Note: the PDK is modified. The flow below ran on IHP SG13G2 with a modified .lib file, in which the cells' delays, pin capacitances and power were randomly rescaled. The results are therefore not those of the original IHP SG13G2. The other PDK files (.lef, .gds, wire RC) are unchanged.

<file path="src/rtl/hdlc_bus_sched_if.sv">
// Handshake and core-register bus bundle for hdlc_bus_sched.
// master: the scheduler's view; slave: the frame source/sink plus the HDLC core.
interface hdlc_bus_sched_if;
  localparam int unsigned DW = 8;
  localparam int unsigned AW = 3;

  logic          tx_valid;
  logic          tx_ready;
  logic [DW-1:0] tx_byte;
  logic          tx_last;
  logic          tx_done;
  logic          tx_err;
  logic          rx_valid;
  logic          rx_ready;
  logic [DW-1:0] rx_byte;
  logic          rx_last;
  logic          rx_err;
  logic          Rx_Ready;
  logic [AW-1:0] Address;
  logic          WriteEnable;
  logic          ReadEnable;
  logic [DW-1:0] DataIn;
  logic [DW-1:0] DataOut;

  modport master (
    input  tx_valid, tx_byte, tx_last, rx_ready, Rx_Ready, DataOut,
    output tx_ready, tx_done, tx_err, rx_valid, rx_byte, rx_last, rx_err,
           Address, WriteEnable, ReadEnable, DataIn
  );

  modport slave (
    output tx_valid, tx_byte, tx_last, rx_ready, Rx_Ready, DataOut,
    input  tx_ready, tx_done, tx_err, rx_valid, rx_byte, rx_last, rx_err,
           Address, WriteEnable, ReadEnable, DataIn
  );
endinterface

</file>
<file path="src/rtl/hdlc_bus_sched.sv">
// Sole master of the HDLC core register bus: loads/starts Tx frames and drains Rx frames.
// Define HDLC_BUS_SCHED_WDOG_EN to abort a transmission whose Tx_Done never arrives.
module hdlc_bus_sched #(
  parameter int unsigned TX_MAX_LEN = 126,
  parameter int unsigned TX_TIMEOUT = 4096
) (
  input logic              Clk,
  input logic              Rst,
  hdlc_bus_sched_if.master bus
);
  localparam int unsigned AW   = 3;
  localparam int unsigned DW   = 8;
  localparam int unsigned TXCW = 7;
  localparam int unsigned RXCW = 8;

  localparam logic [AW-1:0] A_TX_SC   = AW'(0);
  localparam logic [AW-1:0] A_TX_BUFF = AW'(1);
  localparam logic [AW-1:0] A_RX_SC   = AW'(2);
  localparam logic [AW-1:0] A_RX_BUFF = AW'(3);
  localparam logic [AW-1:0] A_RX_LEN  = AW'(4);

  typedef enum logic [3:0] {
    IDLE, TX_CHK, TX_LOAD, TX_WR, TX_START, TX_POLL,
    RX_SC, RX_LEN, RX_RD, RX_OUT, RX_DROP
  } state_e;

  state_e          state_q, state_d;
  logic [AW-1:0]   addr_q, addr_d;
  logic [DW-1:0]   din_q, din_d;
  logic            we_q, we_d, re_q, re_d;
  logic            tx_ready_q, tx_ready_d, tx_done_q, tx_done_d, tx_err_q, tx_err_d;
  logic            rx_valid_q, rx_valid_d, rx_last_q, rx_last_d, rx_err_q, rx_err_d;
  logic [DW-1:0]   rx_byte_q, rx_byte_d;
  logic            tx_busy_q, tx_busy_d, last_grant_tx_q, last_grant_tx_d;
  logic            tx_trunc_q, tx_trunc_d, tx_fin_q, tx_fin_d;
  logic [TXCW-1:0] tx_cnt_q, tx_cnt_d;
  logic [RXCW-1:0] rx_len_q, rx_len_d, rx_cnt_q, rx_cnt_d;
  logic            tx_room;

`ifdef HDLC_BUS_SCHED_WDOG_EN
  localparam int unsigned WDW = 16;
  logic [WDW-1:0] wd_cnt_q, wd_cnt_d;
  logic           wd_exp;
  assign wd_exp = (wd_cnt_q == WDW'(TX_TIMEOUT));
  assign wd_cnt_d = !tx_busy_q ? '0 : (wd_exp ? wd_cnt_q : wd_cnt_q + WDW'(1));
  always_ff @(posedge Clk or negedge Rst) begin
    if (!Rst) wd_cnt_q <= '0;
    else      wd_cnt_q <= wd_cnt_d;
  end
`else
  logic unused_cfg;
  assign unused_cfg = ^32'(TX_TIMEOUT);
`endif

  assign tx_room = (tx_cnt_q < TXCW'(TX_MAX_LEN));

  // Reads: the predecessor raises ReadEnable on entry; the state samples DataOut once re_q drops.
  always_comb begin
    state_d         = state_q;
    addr_d          = addr_q;
    din_d           = din_q;
    we_d            = 1'b0;
    re_d            = 1'b0;
    tx_ready_d      = tx_ready_q;
    tx_done_d       = 1'b0;
    tx_err_d        = 1'b0;
    rx_valid_d      = rx_valid_q;
    rx_last_d       = rx_last_q;
    rx_byte_d       = rx_byte_q;
    rx_err_d        = 1'b0;
    tx_busy_d       = tx_busy_q;
    last_grant_tx_d = last_grant_tx_q;
    tx_trunc_d      = tx_trunc_q;
    tx_fin_d        = tx_fin_q;
    tx_cnt_d        = tx_cnt_q;
    rx_len_d        = rx_len_q;
    rx_cnt_d        = rx_cnt_q;

    case (state_q)
      IDLE: begin
        // a write still in flight may clear Rx_Ready, so hold off one cycle
        if (we_q) begin
          state_d = IDLE;
        end
`ifdef HDLC_BUS_SCHED_WDOG_EN
        else if (tx_busy_q && wd_exp) begin
          we_d      = 1'b1;
          addr_d    = A_TX_SC;
          din_d     = DW'(8'h04);
          tx_busy_d = 1'b0;
          tx_err_d  = 1'b1;
        end
`endif
        else if (tx_busy_q) begin
          re_d    = 1'b1;
          addr_d  = bus.Rx_Ready ? A_RX_SC : A_TX_SC;
          state_d = bus.Rx_Ready ? RX_SC : TX_POLL;
        end else if (bus.Rx_Ready && (!bus.tx_valid || last_grant_tx_q)) begin
          re_d            = 1'b1;
          addr_d          = A_RX_SC;
          last_grant_tx_d = 1'b0;
          state_d         = RX_SC;
        end else if (bus.tx_valid) begin
          re_d            = 1'b1;
          addr_d          = A_TX_SC;
          last_grant_tx_d = 1'b1;
          state_d         = TX_CHK;
        end
      end
      TX_CHK: begin
        if (!re_q) begin
          if (bus.DataOut[0]) begin
            tx_ready_d = 1'b1;
            tx_cnt_d   = '0;
            tx_trunc_d = 1'b0;
            state_d    = TX_LOAD;
          end else begin
            re_d   = 1'b1;
            addr_d = A_TX_SC;
          end
        end
      end
      TX_LOAD: begin
        if (bus.tx_valid && tx_ready_q) begin
          tx_ready_d = 1'b0;
          tx_fin_d   = bus.tx_last;
          state_d    = TX_WR;
          if (tx_room) begin
            we_d     = 1'b1;
            addr_d   = A_TX_BUFF;
            din_d    = bus.tx_byte;
            tx_cnt_d = tx_cnt_q + TXCW'(1);
          end else begin
            tx_trunc_d = 1'b1;
          end
          tx_err_d = bus.tx_last && (tx_trunc_q || !tx_room);
        end
      end
      TX_WR: begin
        if (tx_fin_q) begin
          state_d = TX_START;
        end else begin
          tx_ready_d = 1'b1;
          state_d    = TX_LOAD;
        end
      end
      TX_START: begin
        we_d      = 1'b1;
        addr_d    = A_TX_SC;
        din_d     = DW'(8'h02);
        tx_busy_d = 1'b1;
        state_d   = IDLE;
      end
      TX_POLL: begin
        if (!re_q) begin
          if (bus.DataOut[0]) begin
            tx_busy_d = 1'b0;
            tx_done_d = 1'b1;
          end
          state_d = IDLE;
        end
      end
      RX_SC: begin
        if (!re_q) begin
          if (|bus.DataOut[4:2]) begin
            state_d = RX_DROP;
          end else begin
            re_d    = 1'b1;
            addr_d  = A_RX_LEN;
            state_d = RX_LEN;
          end
        end
      end
      RX_LEN: begin
        if (!re_q) begin
          if (bus.DataOut == '0) begin
            state_d = RX_DROP;
          end else begin
            rx_len_d = bus.DataOut;
            rx_cnt_d = '0;
            re_d     = 1'b1;
            addr_d   = A_RX_BUFF;
            state_d  = RX_RD;
          end
        end
      end
      RX_RD: begin
        if (!re_q) begin
          rx_byte_d  = bus.DataOut;
          rx_valid_d = 1'b1;
          rx_cnt_d   = rx_cnt_q + RXCW'(1);
          rx_last_d  = ((rx_cnt_q + RXCW'(1)) == rx_len_q);
          state_d    = RX_OUT;
        end
      end
      RX_OUT: begin
        if (bus.rx_ready && rx_valid_q) begin
          rx_valid_d = 1'b0;
          rx_last_d  = 1'b0;
          if (rx_last_q) begin
            state_d = IDLE;
          end else begin
            re_d    = 1'b1;
            addr_d  = A_RX_BUFF;
            state_d = RX_RD;
          end
        end
      end
      RX_DROP: begin
        we_d     = 1'b1;
        addr_d   = A_RX_SC;
        din_d    = DW'(8'h02);
        rx_err_d = 1'b1;
        state_d  = IDLE;
      end
      default: state_d = IDLE;
    endcase
  end

  always_ff @(posedge Clk or negedge Rst) begin
    if (!Rst) begin
      state_q         <= IDLE;
      addr_q          <= '0;
      din_q           <= '0;
      we_q            <= 1'b0;
      re_q            <= 1'b0;
      tx_ready_q      <= 1'b0;
      tx_done_q       <= 1'b0;
      tx_err_q        <= 1'b0;
      rx_valid_q      <= 1'b0;
      rx_last_q       <= 1'b0;
      rx_byte_q       <= '0;
      rx_err_q        <= 1'b0;
      tx_busy_q       <= 1'b0;
      last_grant_tx_q <= 1'b0;
      tx_trunc_q      <= 1'b0;
      tx_fin_q        <= 1'b0;
      tx_cnt_q        <= '0;
      rx_len_q        <= '0;
      rx_cnt_q        <= '0;
    end else begin
      state_q         <= state_d;
      addr_q          <= addr_d;
      din_q           <= din_d;
      we_q            <= we_d;
      re_q            <= re_d;
      tx_ready_q      <= tx_ready_d;
      tx_done_q       <= tx_done_d;
      tx_err_q        <= tx_err_d;
      rx_valid_q      <= rx_valid_d;
      rx_last_q       <= rx_last_d;
      rx_byte_q       <= rx_byte_d;
      rx_err_q        <= rx_err_d;
      tx_busy_q       <= tx_busy_d;
      last_grant_tx_q <= last_grant_tx_d;
      tx_trunc_q      <= tx_trunc_d;
      tx_fin_q        <= tx_fin_d;
      tx_cnt_q        <= tx_cnt_d;
      rx_len_q        <= rx_len_d;
      rx_cnt_q        <= rx_cnt_d;
    end
  end

  assign bus.Address     = addr_q;
  assign bus.DataIn      = din_q;
  assign bus.WriteEnable = we_q;
  assign bus.ReadEnable  = re_q;
  assign bus.tx_ready    = tx_ready_q;
  assign bus.tx_done     = tx_done_q;
  assign bus.tx_err      = tx_err_q;
  assign bus.rx_valid    = rx_valid_q;
  assign bus.rx_byte     = rx_byte_q;
  assign bus.rx_last     = rx_last_q;
  assign bus.rx_err      = rx_err_q;
endmodule

</file>
<file path="src/flat_wrapper.sv">
// flat-port wrapper written by rule: the top's interface ports become plain ports
module hdlc_bus_sched_flat 
#(
  parameter int unsigned TX_MAX_LEN = 126,
  parameter int unsigned TX_TIMEOUT = 4096
)
  (Clk, Rst, bus_tx_valid, bus_tx_byte, bus_tx_last, bus_rx_ready, bus_Rx_Ready, bus_DataOut, bus_tx_ready, bus_tx_done, bus_tx_err, bus_rx_valid, bus_rx_byte, bus_rx_last, bus_rx_err, bus_Address, bus_WriteEnable, bus_ReadEnable, bus_DataIn);
  hdlc_bus_sched_if bus_i ();
  input logic Clk;
  input logic Rst;
  input wire logic [$bits(bus_i.tx_valid)-1:0] bus_tx_valid;
  input wire logic [$bits(bus_i.tx_byte)-1:0] bus_tx_byte;
  input wire logic [$bits(bus_i.tx_last)-1:0] bus_tx_last;
  input wire logic [$bits(bus_i.rx_ready)-1:0] bus_rx_ready;
  input wire logic [$bits(bus_i.Rx_Ready)-1:0] bus_Rx_Ready;
  input wire logic [$bits(bus_i.DataOut)-1:0] bus_DataOut;
  output wire logic [$bits(bus_i.tx_ready)-1:0] bus_tx_ready;
  output wire logic [$bits(bus_i.tx_done)-1:0] bus_tx_done;
  output wire logic [$bits(bus_i.tx_err)-1:0] bus_tx_err;
  output wire logic [$bits(bus_i.rx_valid)-1:0] bus_rx_valid;
  output wire logic [$bits(bus_i.rx_byte)-1:0] bus_rx_byte;
  output wire logic [$bits(bus_i.rx_last)-1:0] bus_rx_last;
  output wire logic [$bits(bus_i.rx_err)-1:0] bus_rx_err;
  output wire logic [$bits(bus_i.Address)-1:0] bus_Address;
  output wire logic [$bits(bus_i.WriteEnable)-1:0] bus_WriteEnable;
  output wire logic [$bits(bus_i.ReadEnable)-1:0] bus_ReadEnable;
  output wire logic [$bits(bus_i.DataIn)-1:0] bus_DataIn;
  assign bus_i.tx_valid = bus_tx_valid;
  assign bus_i.tx_byte = bus_tx_byte;
  assign bus_i.tx_last = bus_tx_last;
  assign bus_i.rx_ready = bus_rx_ready;
  assign bus_i.Rx_Ready = bus_Rx_Ready;
  assign bus_i.DataOut = bus_DataOut;
  assign bus_tx_ready = bus_i.tx_ready;
  assign bus_tx_done = bus_i.tx_done;
  assign bus_tx_err = bus_i.tx_err;
  assign bus_rx_valid = bus_i.rx_valid;
  assign bus_rx_byte = bus_i.rx_byte;
  assign bus_rx_last = bus_i.rx_last;
  assign bus_rx_err = bus_i.rx_err;
  assign bus_Address = bus_i.Address;
  assign bus_WriteEnable = bus_i.WriteEnable;
  assign bus_ReadEnable = bus_i.ReadEnable;
  assign bus_DataIn = bus_i.DataIn;
  hdlc_bus_sched #(.TX_MAX_LEN(TX_MAX_LEN), .TX_TIMEOUT(TX_TIMEOUT)) u_core (.Clk(Clk), .Rst(Rst), .bus(bus_i));
endmodule
</file>
<file path="config.mk">
export PLATFORM = ihp-sg13g2
export DESIGN_NAME = hdlc_bus_sched_flat
export DESIGN_NICKNAME = d
export VERILOG_FILES = /design/src/rtl/hdlc_bus_sched_if.sv /design/src/rtl/hdlc_bus_sched.sv /design/src/flat_wrapper.sv
export SDC_FILE = /design/constraint.sdc
export NUM_CORES = 1
export LEC_CHECK = 0
export CAP_MARGIN = 20
export CORE_MARGIN = 18
export CORE_UTILIZATION = 55
export DETAILED_ROUTE_END_ITERATION = 10
export DONT_BUFFER_PORTS = 1
export HOLD_SLACK_MARGIN = 0.05
export LIB_FILES = /design/modified/sg13g2_stdcell_typ_1p20V_25C.lib
export MAX_ROUTING_LAYER = Metal4
export PLACE_DENSITY = 0.72
export SYNTH_ARGS = -nofsm -noshare
export SYNTH_HDL_FRONTEND = slang
export SYNTH_SLANG_ARGS = --single-unit
</file>
<file path="constraint.sdc">
create_clock -name Clk -period 2.2 [get_ports Clk]
set_input_delay 0.44 -clock Clk [delete_from_list [all_inputs] [get_ports Clk]]
set_output_delay 0.44 -clock Clk [all_outputs]
set_load 0.005 [all_outputs]
</file>
<file path="ihp-sg13g2_excerpts/config.mk">
# Excerpt of ihp-sg13g2/config.mk
# The design's config.mk overrides what is set with ?=.
export DONT_USE_CELLS += \
sg13g2_lgcp_1 \
sg13g2_sighold \
sg13g2_slgcp_1 \
sg13g2_dfrbp_2
export IO_PLACER_V ?= Metal2
export IO_PLACER_H ?= Metal3
export MIN_ROUTING_LAYER    ?= Metal2
export MAX_ROUTING_LAYER    ?= Metal5
</file>
<file path="ihp-sg13g2_excerpts/tech.lef">
# Excerpt of ihp-sg13g2/lef/sg13g2_tech.lef
LAYER Metal1
  TYPE ROUTING ;
  DIRECTION HORIZONTAL ;
  PITCH 0.42 ;
  WIDTH 0.16 ;
END Metal1
LAYER Metal2
  TYPE ROUTING ;
  DIRECTION VERTICAL ;
  PITCH 0.48 ;
  WIDTH 0.20 ;
END Metal2
LAYER Metal3
  TYPE ROUTING ;
  DIRECTION HORIZONTAL ;
  PITCH 0.42 ;
  WIDTH 0.20 ;
END Metal3
LAYER Metal4
  TYPE ROUTING ;
  DIRECTION VERTICAL ;
  PITCH 0.48 ;
  WIDTH 0.20 ;
END Metal4
LAYER Metal5
  TYPE ROUTING ;
  DIRECTION HORIZONTAL ;
  PITCH 0.42 ;
  WIDTH 0.20 ;
END Metal5
# Excerpt of ihp-sg13g2/lef/sg13g2_stdcell.lef
SITE CoreSite
  CLASS CORE ;
  SIZE 0.48 BY 3.78 ;
END CoreSite
</file>
<file path="ihp-sg13g2_excerpts/setRC.tcl">
# Excerpt of ihp-sg13g2/setRC.tcl
# kohm/um and pF/um, for estimates until the routed wires are extracted.
set_layer_rc -layer Metal2 -resistance 2.53519E-03 -capacitance 1.69121E-04
set_layer_rc -layer Metal3 -resistance 1.54329E-03 -capacitance 1.82832E-04
set_layer_rc -layer Metal4 -resistance 6.31424E-04 -capacitance 1.66454E-04
set_layer_rc -layer Metal5 -resistance 6.84051E-04 -capacitance 8.57431E-05
set_wire_rc -signal -resistance 2.07259E-03 -capacitance 1.73072E-04
set_wire_rc -clock -resistance 2.48603E-03 -capacitance 1.44812E-04
</file>
<file path="ihp-sg13g2_excerpts/modified/cells.lib">
/* Modified .lib (not the original IHP SG13G2 values) */
/* Excerpt of the modified library that the flow read. Cells: for some kinds of gate, the type with
   the most instances after synthesis (run 1). It also covers part of the worst setup path after
   synthesis (run 1). Some of that path's arcs have their delay table, with only the index points
   near the path's slews and loads. Of an arc's conditions, only those that set its delay on the
   path are kept. The other tables are samples, cut to their first index points. Everything else is
   left out. */
/* /design/modified/sg13g2_stdcell_typ_1p20V_25C.lib (modified) */
library (sg13g2_stdcell_typ_1p20V_25C) {
  delay_model : table_lookup;
  capacitive_load_unit (1,pf);
  leakage_power_unit : "1pW";
  time_unit : "1ns";
  voltage_unit : "1V";
  nom_voltage : 1.2;
  power_lut_template (POWER_7x7ds1) {
    variable_1 : input_transition_time;
    variable_2 : total_output_net_capacitance;
  }
  lu_table_template (TIMING_DELAY_7x7ds1) {
    variable_1 : input_net_transition;
    variable_2 : total_output_net_capacitance;
  }
  power_lut_template (passive_POWER_7x1ds1) {
    variable_1 : input_transition_time;
  }
  cell (sg13g2_a21o_1) {
    area : 12.7008;
    pin (X) {
      direction : "output";
      function : "((A1*A2)+B1)";
      timing () {
        related_pin : "A1";
        timing_sense : positive_unate;
        timing_type : combinational;
        when : "!B1";
        cell_rise (TIMING_DELAY_7x7ds1) {
          index_1 ("0.0186, 0.0966, 0.174");
          index_2 ("0.001, 0.0234");
          values ( \
            "0.110653, 0.2075", \
            "0.159801, 0.256819", \
            "0.194632, 0.293188" \
          );
        }
      }
    }
    pin (A1) {
      direction : "input";
      capacitance : 0.0026904;
    }
    pin (A2) {
      direction : "input";
      capacitance : 0.00277927;
    }
    pin (B1) {
      direction : "input";
      capacitance : 0.00260531;
    }
  }
  cell (sg13g2_a21oi_1) {
    area : 9.072;
    cell_leakage_power : 81.2787;
    pin (Y) {
      direction : "output";
      function : "!((A1*A2)+B1)";
    }
    pin (A1) {
      direction : "input";
      capacitance : 0.00298378;
    }
    pin (A2) {
      direction : "input";
      capacitance : 0.003019;
    }
    pin (B1) {
      direction : "input";
      capacitance : 0.00284951;
    }
  }
  cell (sg13g2_a22oi_1) {
    area : 10.8486;
    pin (Y) {
      direction : "output";
      function : "!((A1*A2)+(B1*B2))";
      timing () {
        related_pin : "A2";
        timing_sense : negative_unate;
        timing_type : combinational;
        when : "(A1 * B1)";
        cell_fall (TIMING_DELAY_7x7ds1) {
          index_1 ("0.0186, 0.0966");
          index_2 ("0.001, 0.0234");
          values ( \
            "0.0662838, 0.196392", \
            "0.107642, 0.247537" \
          );
        }
      }
    }
    pin (A1) {
      direction : "input";
      capacitance : 0.00307257;
    }
    pin (A2) {
      direction : "input";
      capacitance : 0.00306473;
    }
    pin (B1) {
      direction : "input";
      capacitance : 0.00300749;
    }
    pin (B2) {
      direction : "input";
      capacitance : 0.00298524;
    }
  }
  cell (sg13g2_and2_1) {
    area : 9.072;
    cell_leakage_power : 77.0616;
    pin (X) {
      direction : "output";
      function : "(A*B)";
      timing () {
        related_pin : "A";
        timing_sense : positive_unate;
        timing_type : combinational;
        cell_rise (TIMING_DELAY_7x7ds1) {
          index_1 ("0.0186, 0.0966, 0.174");
          index_2 ("0.001, 0.0234, 0.039");
          values ( \
            "0.0755791, 0.153993, 0.203815", \
            "0.112275, 0.191799, 0.241534", \
            "0.136357, 0.216822, 0.266815" \
          );
        }
      }
    }
    pin (A) {
      direction : "input";
      capacitance : 0.00239001;
    }
    pin (B) {
      direction : "input";
      capacitance : 0.00238395;
    }
  }
  cell (sg13g2_buf_1) {
    area : 7.2576;
    cell_leakage_power : 41.9205;
    pin (X) {
      direction : "output";
      function : "A";
    }
    pin (A) {
      direction : "input";
      capacitance : 0.00242183;
    }
  }
  cell (sg13g2_buf_2) {
    area : 9.072;
    pin (X) {
      direction : "output";
      function : "A";
      timing () {
        related_pin : "A";
        timing_sense : positive_unate;
        timing_type : combinational;
        cell_rise (TIMING_DELAY_7x7ds1) {
          index_1 ("0.0186, 0.0966");
          index_2 ("0.001, 0.0468");
          values ( \
            "0.079617, 0.179207", \
            "0.132782, 0.233907" \
          );
        }
      }
    }
    pin (A) {
      direction : "input";
      capacitance : 0.00280261;
    }
  }
  cell (sg13g2_dfrbpq_1) {
    area : 48.9888;
    cell_leakage_power : 408.413;
    pin (Q) {
      direction : "output";
      function : "IQ";
      timing () {
        related_pin : "CLK";
        timing_sense : non_unate;
        timing_type : rising_edge;
        cell_rise (TIMING_DELAY_7x7ds1) {
          index_1 ("0.0186, 0.0966, 0.174");
          index_2 ("0.001, 0.0234");
          values ( \
            "0.228216, 0.323472", \
            "0.283069, 0.379165", \
            "0.320546, 0.416465" \
          );
        }
      }
    }
    pin (CLK) {
      direction : "input";
      capacitance : 0.00235423;
      internal_power () {
        rise_power (passive_POWER_7x1ds1) {
          index_1 ("0.0186, 0.0966");
          values ( \
            "0.0131457, 0.012686" \
          );
        }
      }
    }
    pin (D) {
      direction : "input";
      capacitance : 0.00120668;
    }
    pin (RESET_B) {
      direction : "input";
      capacitance : 0.00432366;
    }
    ff (IQ,IQN) {
      clear : "RESET_B'";
      clocked_on : "CLK";
      next_state : "D";
    }
  }
  cell (sg13g2_inv_1) {
    area : 5.4432;
    cell_leakage_power : 43.4722;
    pin (Y) {
      direction : "output";
      function : "!(A)";
      timing () {
        related_pin : "A";
        timing_sense : negative_unate;
        timing_type : combinational;
        cell_rise (TIMING_DELAY_7x7ds1) {
          index_1 ("0.0186, 0.0966, 0.174");
          index_2 ("0.001, 0.0234, 0.039");
          values ( \
            "0.0396899, 0.163851, 0.247304", \
            "0.0768785, 0.245841, 0.33262", \
            "0.0954564, 0.310788, 0.407687" \
          );
        }
      }
    }
    pin (A) {
      direction : "input";
      capacitance : 0.00252336;
    }
  }
  cell (sg13g2_mux2_1) {
    area : 18.144;
    cell_leakage_power : 157.657;
    pin (X) {
      direction : "output";
      function : "(!S*A0)+(S*A1)";
      timing () {
        related_pin : "A0";
        timing_sense : positive_unate;
        timing_type : combinational;
        cell_rise (TIMING_DELAY_7x7ds1) {
          index_1 ("0.0186, 0.0966, 0.174");
          index_2 ("0.001, 0.0234");
          values ( \
            "0.111978, 0.212073", \
            "0.162314, 0.262881", \
            "0.196567, 0.2984" \
          );
        }
      }
      internal_power () {
        related_pin : "S";
        rise_power (POWER_7x7ds1) {
          index_1 ("0.0186, 0.0966, 0.174");
          index_2 ("0.001, 0.0234, 0.039");
          values ( \
            "0.0149767, 0.0156047, 0.01565", \
            "0.014826, 0.0154221, 0.0155185", \
            "0.0147745, 0.0152538, 0.0153554" \
          );
        }
      }
    }
    pin (A0) {
      direction : "input";
      capacitance : 0.00266933;
    }
    pin (A1) {
      direction : "input";
      capacitance : 0.00276923;
    }
    pin (S) {
      direction : "input";
      capacitance : 0.0048483;
    }
  }
  cell (sg13g2_nand2_1) {
    area : 7.2576;
    cell_leakage_power : 42.2477;
    pin (Y) {
      direction : "output";
      function : "!(A*B)";
    }
    pin (A) {
      direction : "input";
      capacitance : 0.00268391;
    }
    pin (B) {
      direction : "input";
      capacitance : 0.00276965;
    }
  }
  cell (sg13g2_nand2b_1) {
    area : 9.072;
    pin (Y) {
      direction : "output";
      function : "!(!A_N*B)";
      timing () {
        related_pin : "B";
        timing_sense : negative_unate;
        timing_type : combinational;
        cell_rise (TIMING_DELAY_7x7ds1) {
          index_1 ("0.0966, 0.174, 0.3294");
          index_2 ("0.001, 0.0234, 0.039");
          values ( \
            "0.0758918, 0.194051, 0.25858", \
            "0.0959511, 0.244295, 0.316025", \
            "0.122752, 0.323057, 0.412542" \
          );
        }
      }
    }
    pin (A_N) {
      direction : "input";
      capacitance : 0.00208523;
    }
    pin (B) {
      direction : "input";
      capacitance : 0.00281359;
    }
  }
  cell (sg13g2_nor2_1) {
    area : 7.2576;
    cell_leakage_power : 50.5833;
    pin (Y) {
      direction : "output";
      function : "!(A+B)";
    }
    pin (A) {
      direction : "input";
      capacitance : 0.00234132;
    }
    pin (B) {
      direction : "input";
      capacitance : 0.00224768;
    }
  }
  cell (sg13g2_nor3_1) {
    area : 9.072;
    pin (Y) {
      direction : "output";
      function : "!(A+B+C)";
      timing () {
        related_pin : "A";
        timing_sense : negative_unate;
        timing_type : combinational;
        cell_rise (TIMING_DELAY_7x7ds1) {
          index_1 ("0.0186, 0.0966");
          index_2 ("0.001, 0.0234");
          values ( \
            "0.126665, 0.454743", \
            "0.168861, 0.499924" \
          );
        }
      }
    }
    pin (A) {
      direction : "input";
      capacitance : 0.00231845;
    }
    pin (B) {
      direction : "input";
      capacitance : 0.00232714;
    }
    pin (C) {
      direction : "input";
      capacitance : 0.00223205;
    }
  }
  cell (sg13g2_o21ai_1) {
    area : 9.072;
    cell_leakage_power : 102.578;
    pin (Y) {
      direction : "output";
      function : "!((A1+A2)*B1)";
      timing () {
        related_pin : "A1";
        timing_sense : negative_unate;
        timing_type : combinational;
        cell_rise (TIMING_DELAY_7x7ds1) {
          index_1 ("0.0186, 0.0966");
          index_2 ("0.001, 0.0234");
          values ( \
            "0.0888992, 0.297424", \
            "0.126813, 0.340523" \
          );
        }
      }
      internal_power () {
        related_pin : "B1";
        rise_power (POWER_7x7ds1) {
          index_1 ("0.0186, 0.0966");
          index_2 ("0.001, 0.0234, 0.039");
          values ( \
            "0.00186423, 0.00242956, 0.00242117", \
            "0.00169541, 0.00216974, 0.00221264" \
          );
        }
      }
    }
    pin (A1) {
      direction : "input";
      capacitance : 0.00354013;
    }
    pin (A2) {
      direction : "input";
      capacitance : 0.00350763;
    }
    pin (B1) {
      direction : "input";
      capacitance : 0.00337011;
    }
  }
  cell (sg13g2_or3_1) {
    area : 12.7008;
    cell_leakage_power : 51.2077;
    pin (X) {
      direction : "output";
      function : "(A+B+C)";
      timing () {
        related_pin : "A";
        timing_sense : positive_unate;
        timing_type : combinational;
        cell_rise (TIMING_DELAY_7x7ds1) {
          index_1 ("0.0186, 0.0966, 0.174");
          index_2 ("0.001, 0.0234");
          values ( \
            "0.0723032, 0.148061", \
            "0.118095, 0.194294", \
            "0.149228, 0.22665" \
          );
        }
      }
    }
    pin (A) {
      direction : "input";
      capacitance : 0.00215321;
    }
    pin (B) {
      direction : "input";
      capacitance : 0.00209793;
    }
    pin (C) {
      direction : "input";
      capacitance : 0.00199456;
    }
  }
  cell (sg13g2_xnor2_1) {
    area : 14.5152;
    cell_leakage_power : 112.965;
    pin (Y) {
      direction : "output";
      function : "!(A^B)";
      timing () {
        related_pin : "A";
        timing_sense : non_unate;
        timing_type : combinational;
        cell_rise (TIMING_DELAY_7x7ds1) {
          index_1 ("0.0186, 0.0966, 0.174");
          index_2 ("0.001, 0.0234");
          values ( \
            "0.0799623, 0.27403", \
            "0.120449, 0.321317", \
            "0.145599, 0.362159" \
          );
        }
      }
    }
    pin (A) {
      direction : "input";
      capacitance : 0.00640884;
    }
    pin (B) {
      direction : "input";
      capacitance : 0.00580067;
    }
  }
}
</file>
(results with the modified .lib)
The excerpt's cells in the synthesized netlist (run 1)
Cells by type
  dfrbpq_1: count 58, area of all instances 2841.4 µm²
  o21ai_1: count 41, area of all instances 372.0 µm²
  nor2_1: count 37, area of all instances 268.5 µm²
  mux2_1: count 32, area of all instances 580.6 µm²
  a21oi_1: count 23, area of all instances 208.7 µm²
  nand2_1: count 21, area of all instances 152.4 µm²
  nand2b_1: count 16, area of all instances 145.2 µm²
  inv_1: count 13, area of all instances 70.8 µm²
  and2_1: count 10, area of all instances 90.7 µm²
  a22oi_1: count 8, area of all instances 86.8 µm²
  buf_1: count 7, area of all instances 50.8 µm²
  xnor2_1: count 6, area of all instances 87.1 µm²
  a21o_1: count 5, area of all instances 63.5 µm²
  buf_2: count 5, area of all instances 45.4 µm²
  nor3_1: count 5, area of all instances 45.4 µm²
  or3_1: count 3, area of all instances 38.1 µm²
  types not in the excerpt (18): count 50, area of all instances 598.8 µm²
  all cells: count 340, area of all instances 5745.9 µm²

Slew, load and delay along the worst setup path after synthesis (run 1)
Ideal clock, no wire load.
Launch
  kind: input to register
  arrival at the input port: 0.4400 ns
Arc by arc
  nor3_1: timing arc A to Y, transitions fall to rise, slew at the input 0.0000 ns, fanout 4, load 0.0120 pF, cell delay 0.2778 ns
  nand3b_1: timing arc B to Y, transitions rise to fall, slew at the input 0.3066 ns, fanout 3, load 0.0090 pF, cell delay 0.2664 ns
  nand2b_1: timing arc B to Y, transitions fall to rise, slew at the input 0.1942 ns, fanout 2, load 0.0050 pF, cell delay 0.1270 ns
  a21o_1: timing arc A1 to X, transitions rise to rise, slew at the input 0.0972 ns, fanout 1, load 0.0028 pF, cell delay 0.1681 ns
  buf_2: timing arc A to X, transitions rise to rise, slew at the input 0.0431 ns, fanout 8, load 0.0263 pF, cell delay 0.1516 ns
  a22oi_1: timing arc A2 to Y, transitions rise to fall, slew at the input 0.0920 ns, fanout 1, load 0.0025 pF, cell delay 0.1144 ns
  inv_1: timing arc A to Y, transitions fall to rise, slew at the input 0.1216 ns, fanout 1, load 0.0012 pF, cell delay 0.0845 ns
End of the path
  arrival: 1.6299 ns
  data required time: 2.0097 ns
  slack: 0.3798 ns

(results with the modified .lib)
==> results of run 1 <==
## worst max-delay path, stage by stage, from the launching register on
cell and delay (ns):
dfrbpq_1 0.37, nor2b_2 0.29, nand3_1 0.25, nand2b_1 0.21, nor2_1 0.20, buf_1 0.25, mux2_1 0.28
## power breakdown
part	internal (mW)	total, mW	switching [mW]
sequential	2.37	2.61	0.244
combinational	0.888	1.46	0.576
clock	0.852	1.15	0.296
## worst paths after layout
check / start / end / cells after the start
setup reg to reg: u_core.state_q[2] / u_core.rx_len_q[3] / 6
hold reg to reg: u_core.last_grant_tx_q / u_core.last_grant_tx_q / 2
setup / recovery: u_core.state_q[2] / u_core.rx_len_q[3] / 6
min in group Clk: bus_tx_last / u_core.tx_fin_q / 2
max in group asynchronous: Rst / u_core.bus.DataIn[5] / 1
hold / removal: Rst / u_core.rx_cnt_q[4] / 0
## layout make-up
type / count / area [sq um]
clock inverters: 6 / 32.66
inverters: 13 / 70.76
repair buffers: 33 / 266.7
clock buffers: 17 / 391.9
flip-flops and latches: 58 / 2841
fillers: 499 / 3712
multi-input cells: 253 / 2685
## per-layer routing
metal	track usage	part of all wire	vias up
Metal1	-	-	1303
Metal2	0.1978	0.54	1162
Metal3	0.1173	0.43	69
Metal4	0.002923	0.035	0
Metal5	-	0	-
## through the flow
stage	worst slack, ns	power (mW)	instance area, sq um	setup TNS, ns	std cells
3_3_place_gp	0.09546	4.006	5752	0	348
3_5_place_dp	0.01684	4.032	5752	0	348
4_1_cts	0.07656	5.186	6176	0	371
2_1_floorplan	0.3798	3.767	5746	0	340
5_1_grt	-0.01084	5.471	6289	-0.02978	380
6_report	0.1807	5.223	6289	0	380
## kinds of logic (layout without fill, tap and decap cells)
logic type / count (synthesis) / after routing / share of synthesized area
multiplexers: 32 / 32 / 0.1010
AO/OA/AOI/OAI: 78 / 78 / 0.1297
XOR/XNOR: 9 / 9 / 0.02274
buffers and inverters: 29 / 69 / 0.04231
AND/OR/NAND/NOR: 134 / 134 / 0.2097
flip-flops: 58 / 58 / 0.4945
## what timing repair did
action,in CTS,in global routing
hold endpoints to repair,0,1
resized for setup,0,7
setup buffers,0,8
endpoints found under the setup margin,0,33
hold buffers,0,1
## layout by cell type, fill, tap and decap left out, drive strengths merged, types with 10 or more instances in the layout
| cell | n |
|---|---|
| nand2b | 18 |
| nor2 | 39 |
| nand2 | 22 |
| a21oi | 23 |
| o21ai | 41 |
| inv | 19 |
| dfrbpq | 58 |
| buf | 49 |
| mux2 | 32 |
| and2 | 10 |
## flip-flops by register name, summed over array words and instances (netlist names)
register,cells
u_core.bus.rx_valid,1
u_core.tx_cnt_q,7
u_core.bus.rx_last,1
u_core.bus.tx_done,1
u_core.tx_fin_q,1
u_core.bus.DataIn,8
u_core.bus.rx_byte,8
u_core.bus.tx_err,1
u_core.state_q,4
u_core.rx_cnt_q,8
u_core.bus.ReadEnable,1
u_core.rx_len_q,8
u_core.bus.Address,3
u_core.tx_busy_q,1
u_core.bus.WriteEnable,1
u_core.tx_trunc_q,1
u_core.last_grant_tx_q,1
u_core.bus.rx_err,1
u_core.bus.tx_ready,1
==> reports/metrics.cfg, run 1 <==
[power_and_ir_drop]
power_leakage_nw=140.5
power_density_mw_per_mm2=830.6
peakVddDrop_mv=8.274

[setup_path]
crit_required_ns=2.53
start_kind=register
cp_max_fo=8
cp-end-kind=register
cp.arrival_ns=2.35
ff2ff_setup_slack_ns=0.18
worstSetupPathType=reg -> reg

[synth]
synth.most_common_cell=dfrbpq_1
yosysUniqueCellTypes=34
synth_common_cells=dfrbpq_1 (58), o21ai_1 (41), nor2_1 (37)
ys_seq_area_frac=0.4945
yosysTopAreaCell=dfrbpq_1
ys_warn_count=1
synth_top_area_frac=0.4945
netlist_area_sq_mm=0.005746
syn_area_per_cell_sq_um=16.90
synth_nets=362
synthTopCellsByArea=dfrbpq_1 (49%), mux2_1 (10%), o21ai_1 (6.5%), nor2_1 (4.7%), a21oi_1 (3.6%)
post_synth_inst_count=340
synth-seq-cells=58
ys.flop_type=dfrbpq_1

[global_routing]
groute.usage.overall=0.1071
grt.overflow.total=0
antenna_found_initial=0
grt_pass1_vias=2527
grt_pass1_wl_um=16460
grt_max_degree=59

[run_status]
violations=fanout limit
status=finished with violations

[route]
drt-initial-drc-count=207
vias=2534
avgRoutedWirePerCell_um=27.16
via_per_inst=6.668
ant_nets=0
metal2_length_um=5535
metal4_length_um=360
routed_wl_um=10320
first_pass_iters=4
wl_metal3_um=4424
drc=0

[floorplan]
dieArea_sq_mm=0.01910
rows=26
taps=0
die_h_um=138.2
io_pins=49
die_x_um=138.2
initial_utilization=0.5746
core_area_sq_mm=0.01000

[sta]
max_freq_mhz=495.2
relSlewSlack=0.8444
drv_fanout=1
setup_viol_count_final=0
post-route-min-period_ns=2.019
holdWs_ns=0.07833
fin_crit_sh=0.9178
final-max-slew-violation-count=0
finClkSkew_ns=0.007427
hold_viol=0
worst_pin_slew_ns=0.3901

[placement]
hpwl_um=7612
io_buffers=0
gp_congestion=0.6370

[clock_network]
cts_max_level=4
clkLatencyLatePin_ns=0.51
path_clk_slew_ns=0.05
cts_sinks=58
cts_buffer_depth=2
numCtsBuffers=17
clock_tree.root_cell=buf_4
cts_tree=done

[layout]
drive_gt1_frac=0.08947
final_util=0.6288
antennaDiodeCount=0
finalNetCount=398
area_delta_synth_final_pct=9.441

[worst_hold_path]
min_path_type=in -> async

[run]
cap_violations=0

No activity file was read; power rests on OpenSTA's default activity.
==> inputs of run 2 (changes only) <==
CTS_CLUSTER_SIZE = 8   (was default)
SKIP_CTS_REPAIR_TIMING = 1   (was default)
clock period = 2.5 ns   (was 2.2 ns; I/O delays follow)
(results with the modified .lib)
==> run 2 against run 1 <==
Effect of this change:
- the run still ends with fanout limit unresolved
- flip-flop and latch count did not move
- power is 13% lower
- clock power decreased by 11%
- combinational power down 16%
- non-clock buffer count fell by 14
- hold slack improved by 0.059 ns
- sequential share of layout area grew 1.1 points
- setup slack better by 0.14 ns
- clock skew hardly changed
- register-to-register slack better by 0.14 ns
- fmax shrank 7.2%
- global-route usage grew 0.12 points
==> reports/metrics.cfg, run 2 (synthesized netlist as in run 1, its figures left out) <==
[sta]
setup_viol_count_final=0
worst_pin_slew_ns=0.5000
max_freq_mhz=459.7
finClkSkew_ns=0.007892
hold_viol=0
final-max-slew-violation-count=0
rsz0062_at_grt=false
drv_fanout=1
fin_crit_sh=0.8701
relSlewSlack=0.8006
post-route-min-period_ns=2.175
timing.setup.tns_ns=0

[route]
routed_wl_um=10210
metal2_length_um=5359
dr.max_layer_used=Metal4
first_pass_iters=4
drc=0
drt-initial-drc-count=194
vias=2538
via_per_inst=6.934
ant_nets=0
wl_metal3_um=4511
metal4_length_um=336
avgRoutedWirePerCell_um=27.89

[clock_network]
cts_tree=done
path_clk_slew_ns=0.05
numCtsBuffers=17
clkLatencyLatePin_ns=0.51
clock_tree.root_cell=buf_4
cts_max_level=4
cts_sinks=58
cts_buffer_depth=2

[setup_path]
worst_r2r_startpoint=u_core.state_q[2]
crit_chain=buf_1 > or2_1 > nor4_2 > a22oi_1 > nand3_1 > mux2_1
critPathTopFamily=simple AND/OR/NAND/NOR gates
cp_slowest_cell=nor4_2
max_stage_delay_ns=0.44
worstSetupPathType=reg -> reg
critical_path_buf_inv_count=1
cp-end-kind=register
crit_start=u_core.state_q[2]
crit_required_ns=2.83
start_kind=register
cp.arrival_ns=2.51
cp_max_fo=7

[power_and_ir_drop]
p_sw_mw=0.9654
seq_power_share=0.507
power_leakage_nw=141.2
peakVddDrop_mv=5.747
power_density_mw_per_mm2=737.9
p_comb_frac=0.269
clkPwrFrac=0.224
netSwitchingFraction=0.2131
p_int_mw=3.564

[floorplan]
die_x_um=138.2
io_pins=49
initial_utilization=0.5746
rows=26
taps=0
dieArea_sq_mm=0.01910
die_h_um=138.2
core_area_sq_mm=0.01000

[placement]
io_buffers=0
postPlaceCellArea_sq_mm=0.005714
hpwl_um=7442
gp_congestion=0.6358

[layout]
final_common_cell=dfrbpq_1
area_delta_synth_final_pct=6.820
finalNetCount=384
final_util=0.6138
drive_gt1_frac=0.07104
mostFrequentLayoutCells=dfrbpq_1 (58), o21ai_1 (41), nor2_1 (37)
antennaDiodeCount=0
stdcell_area_sq_mm=0.006138

[run_status]
status=finished with violations
violations=fanout limit

[worst_hold_path]
min_path_type=in -> async

[global_routing]
antenna_found_initial=0
grt_pass1_wl_um=16650
grt_pass1_vias=2568
grt.overflow.total=0
groute.usage.overall=0.1084
grt_max_degree=59

[run]
cap_violations=0

-- run 2: changes by cell type in the layout (fill, tap and decap cells not counted), moves of 2 or more --
| cell | delta |
|---|---|
| buf_1 | -10 |
| buf_4 | -2 |
| nor2_1 | +2 |
| nor2_2 | -2 |
-- run 2: layer usage --
layer,track usage,up-vias
Metal1,-,1272
Metal3,0.1184,69
Metal5,-,-
Metal4,0.001218,0
Metal2,0.2021,1197
-- run 2: metrics by stage --
stage	instances	hold WS, ns	setup WS, ns	power, mW
after global placement	343	0.4121	0.3635	3.509
after floorplan	340	0.3872	0.6198	3.315
after detailed placement	343	0.4226	0.3250	3.530
after CTS	366	0.1296	0.3245	4.552
after global routing	366	0.1031	0.06421	4.750
final	366	0.1372	0.3248	4.530
-- run 2: worst paths after layout --
check                                        to  slack, ns  cells past startpoint
max                           u_core.state_q[0]       0.32                      6
min in group Clk                u_core.tx_fin_q       0.15                      2
max in group asynchronous      u_core.tx_busy_q       2.31                      0
min reg2reg                   u_core.tx_trunc_q       0.44                      2
min                        u_core.bus.DataIn[5]       0.14                      0
max reg2reg                   u_core.state_q[0]       0.32                      6
-- run 2: final cells by class --
class,count,area [sq um]
fillers,538,3863
flip-flops and latches,58,2841
multi-input cells,253,2662
clock buffers,17,391.9
repair buffers,19,139.7
inverters,13,70.76
clock inverters,6,32.66
-- run 2: power by group through the flow --
stage / sequential [mW] / combinational, mW / clock [mW]
4_1_cts: 2.30 / 1.21 / 1.04
3_5_place_dp: 2.32 / 1.21 / 0
6_report: 2.30 / 1.22 / 1.02
3_3_place_gp: 2.32 / 1.19 / 0
2_1_floorplan: 2.24 / 1.08 / 0
5_1_grt: 2.34 / 1.33 / 1.08
==> inputs of run 3 (changes only) <==
==> constraint.sdc (replaced) <==
create_clock -name Clk -period 2.5 [get_ports Clk]
set_input_delay 0 -clock Clk [delete_from_list [all_inputs] [get_ports Clk]]
set_output_delay 0 -clock Clk [all_outputs]
set_load 0.005 [all_outputs]
(results with the modified .lib)
==> run 3 against run 2 <==
Effect of this change:
- combinational power is 6% higher
- critical path type unchanged
- critical path depth stayed put
- the run still ends with fanout limit unresolved
- sequential share of layout area is 2.9 points lower
- count of clock-buffer cells in the layout stayed put
- non-clock buffer count is 24 higher
- first-iteration DRC count is 7.7% lower
- setup slack worse by 0.070 ns
- die area stayed put
- power is 1.1% higher
- design area is 6.7% higher
==> reports/metrics.cfg, run 3 (synthesized netlist as in run 1, its figures left out) <==
[sta]
finClkSkew_ns=0.006330
rsz0062_at_grt=false
fin_crit_sh=0.8983
post-route-min-period_ns=2.246
drv_fanout=2
max_freq_mhz=445.3
relSlewSlack=0.8381
hold_viol=0
worst_pin_slew_ns=0.4060
timing.setup.tns_ns=0
setup_viol_count_final=0
final-max-slew-violation-count=0

[setup_path]
worst_r2r_startpoint=u_core.state_q[2]
cp-end-kind=register
start_kind=register
worstSetupPathType=reg -> reg
ff2ff_setup_slack_ns=0.25
cp.arrival_ns=2.55
crit_required_ns=2.80
r2r-end=u_core.bus.tx_err
cp_max_fo=8
r2r_cells=6

[route]
drt-initial-drc-count=179
avgRoutedWirePerCell_um=27.32
vias=2599
drc=0
first_pass_iters=4
ant_nets=0
routed_wl_um=10650
via_per_inst=6.664

[run]
cap_violations=0

[power_and_ir_drop]
peakVddDrop_mv=5.044
power_density_mw_per_mm2=699.5
p_total_mw=4.582
power_leakage_nw=136.9

[clock_network]
numCtsBuffers=17
clock_tree.root_cell=buf_4
cts_max_level=4
cts_tree=done
cts_sinks=58
path_clk_slew_ns=0.05
cts_buffer_depth=2
clkLatencyLatePin_ns=0.51

[floorplan]
die_x_um=138.2
die_h_um=138.2
core_area_sq_mm=0.01000
dieArea_sq_mm=0.01910
initial_utilization=0.5746
rows=26
taps=0
io_pins=49

[layout]
ff_latch_area_sq_mm=0.002841
fill_cells=469
drive_gt1_frac=0.06923
multiInputGateArea_sq_mm=0.002662
mostFrequentLayoutCells=dfrbpq_1 (58), o21ai_1 (41), nor2_1 (37)
area_delta_synth_final_pct=13.99
final_util=0.6549
antennaDiodeCount=0
finalNetCount=408
final_common_cell=dfrbpq_1

[run_status]
status=finished with violations
violations=fanout limit

[placement]
hpwl_um=7528
io_buffers=0
gp_congestion=0.6229

[global_routing]
antenna_found_initial=0
grt_pass1_wl_um=16460
grt.overflow.total=0
grt_max_degree=59
groute.usage.overall=0.1083
grt_pass1_vias=2449

[worst_hold_path]
min_path_type=in -> reg
hold_start=bus_DataOut[0]
min_delay_path_depth=6
whs_endpoint=u_core.bus.Address[1]

run 3: cell types whose count changed in the layout (fill, tap and decap cells not counted):
cell           before  now
dlygate4sd3_1       0   22
buf_1              18   19
buf_16              0    1
run 3: power by group:
group          total (mW)  internal, mW  switching (mW)
logic                1.29         0.769           0.522
clock network        1.01         0.750           0.256
registers            2.28          2.08           0.202
run 3: worst max path at each step:
stage                        from                  to  slack [ns]  depth (start not counted)
2_1_floorplan  u_core.rx_cnt_q[1]  u_core.bus.rx_last        0.74                          8
3_3_place_gp    u_core.state_q[0]  u_core.rx_len_q[1]        0.45                          7
3_5_place_dp    u_core.state_q[0]  u_core.rx_len_q[6]        0.37                          7
4_1_cts         u_core.state_q[0]  u_core.rx_len_q[1]        0.35                          7
5_1_grt         u_core.state_q[0]  u_core.rx_len_q[2]        0.06                          7
6_report        u_core.state_q[2]   u_core.bus.tx_err        0.25                          6
run 3: metal layers:
layer | GRT usage | share of wire | wire [um]
Metal2 | 0.2056 | 0.53 | 5693
Metal3 | 0.1166 | 0.43 | 4548
Metal4 | 0 | 0.039 | 412
Metal5 | - | 0 | 0
run 3: through the flow:
step / setup WS [ns] / instances / area, sq um / hold slack (ns)
CTS: 0.3545 / 367 / 6145 / -0.3702
detailed placement: 0.3703 / 344 / 5721 / 0.1717
global route: 0.05860 / 390 / 6550 / 0.2353
finish: 0.2543 / 390 / 6550 / 0.2135
global placement: 0.4518 / 344 / 5721 / 0.1719
floorplan: 0.7368 / 340 / 5746 / 0.1416
run 3: area by class of cell:
type / instances / area share
flip-flops and latches: 58 / 0.4338
repair buffers: 43 / 0.08421
clock buffers: 17 / 0.05983
inverters: 13 / 0.01080
multi-input cells: 253 / 0.4064
clock inverters: 6 / 0.004986
run 3: critical path, cell delays in order, from the launching register on:
cell	delay (ns)
dfrbpq_1	0.32
buf_1	0.24
or2_1	0.24
nor3_2	0.34
nand2_1	0.16
dlygate4sd3_1	0.61
nor2_1	0.13
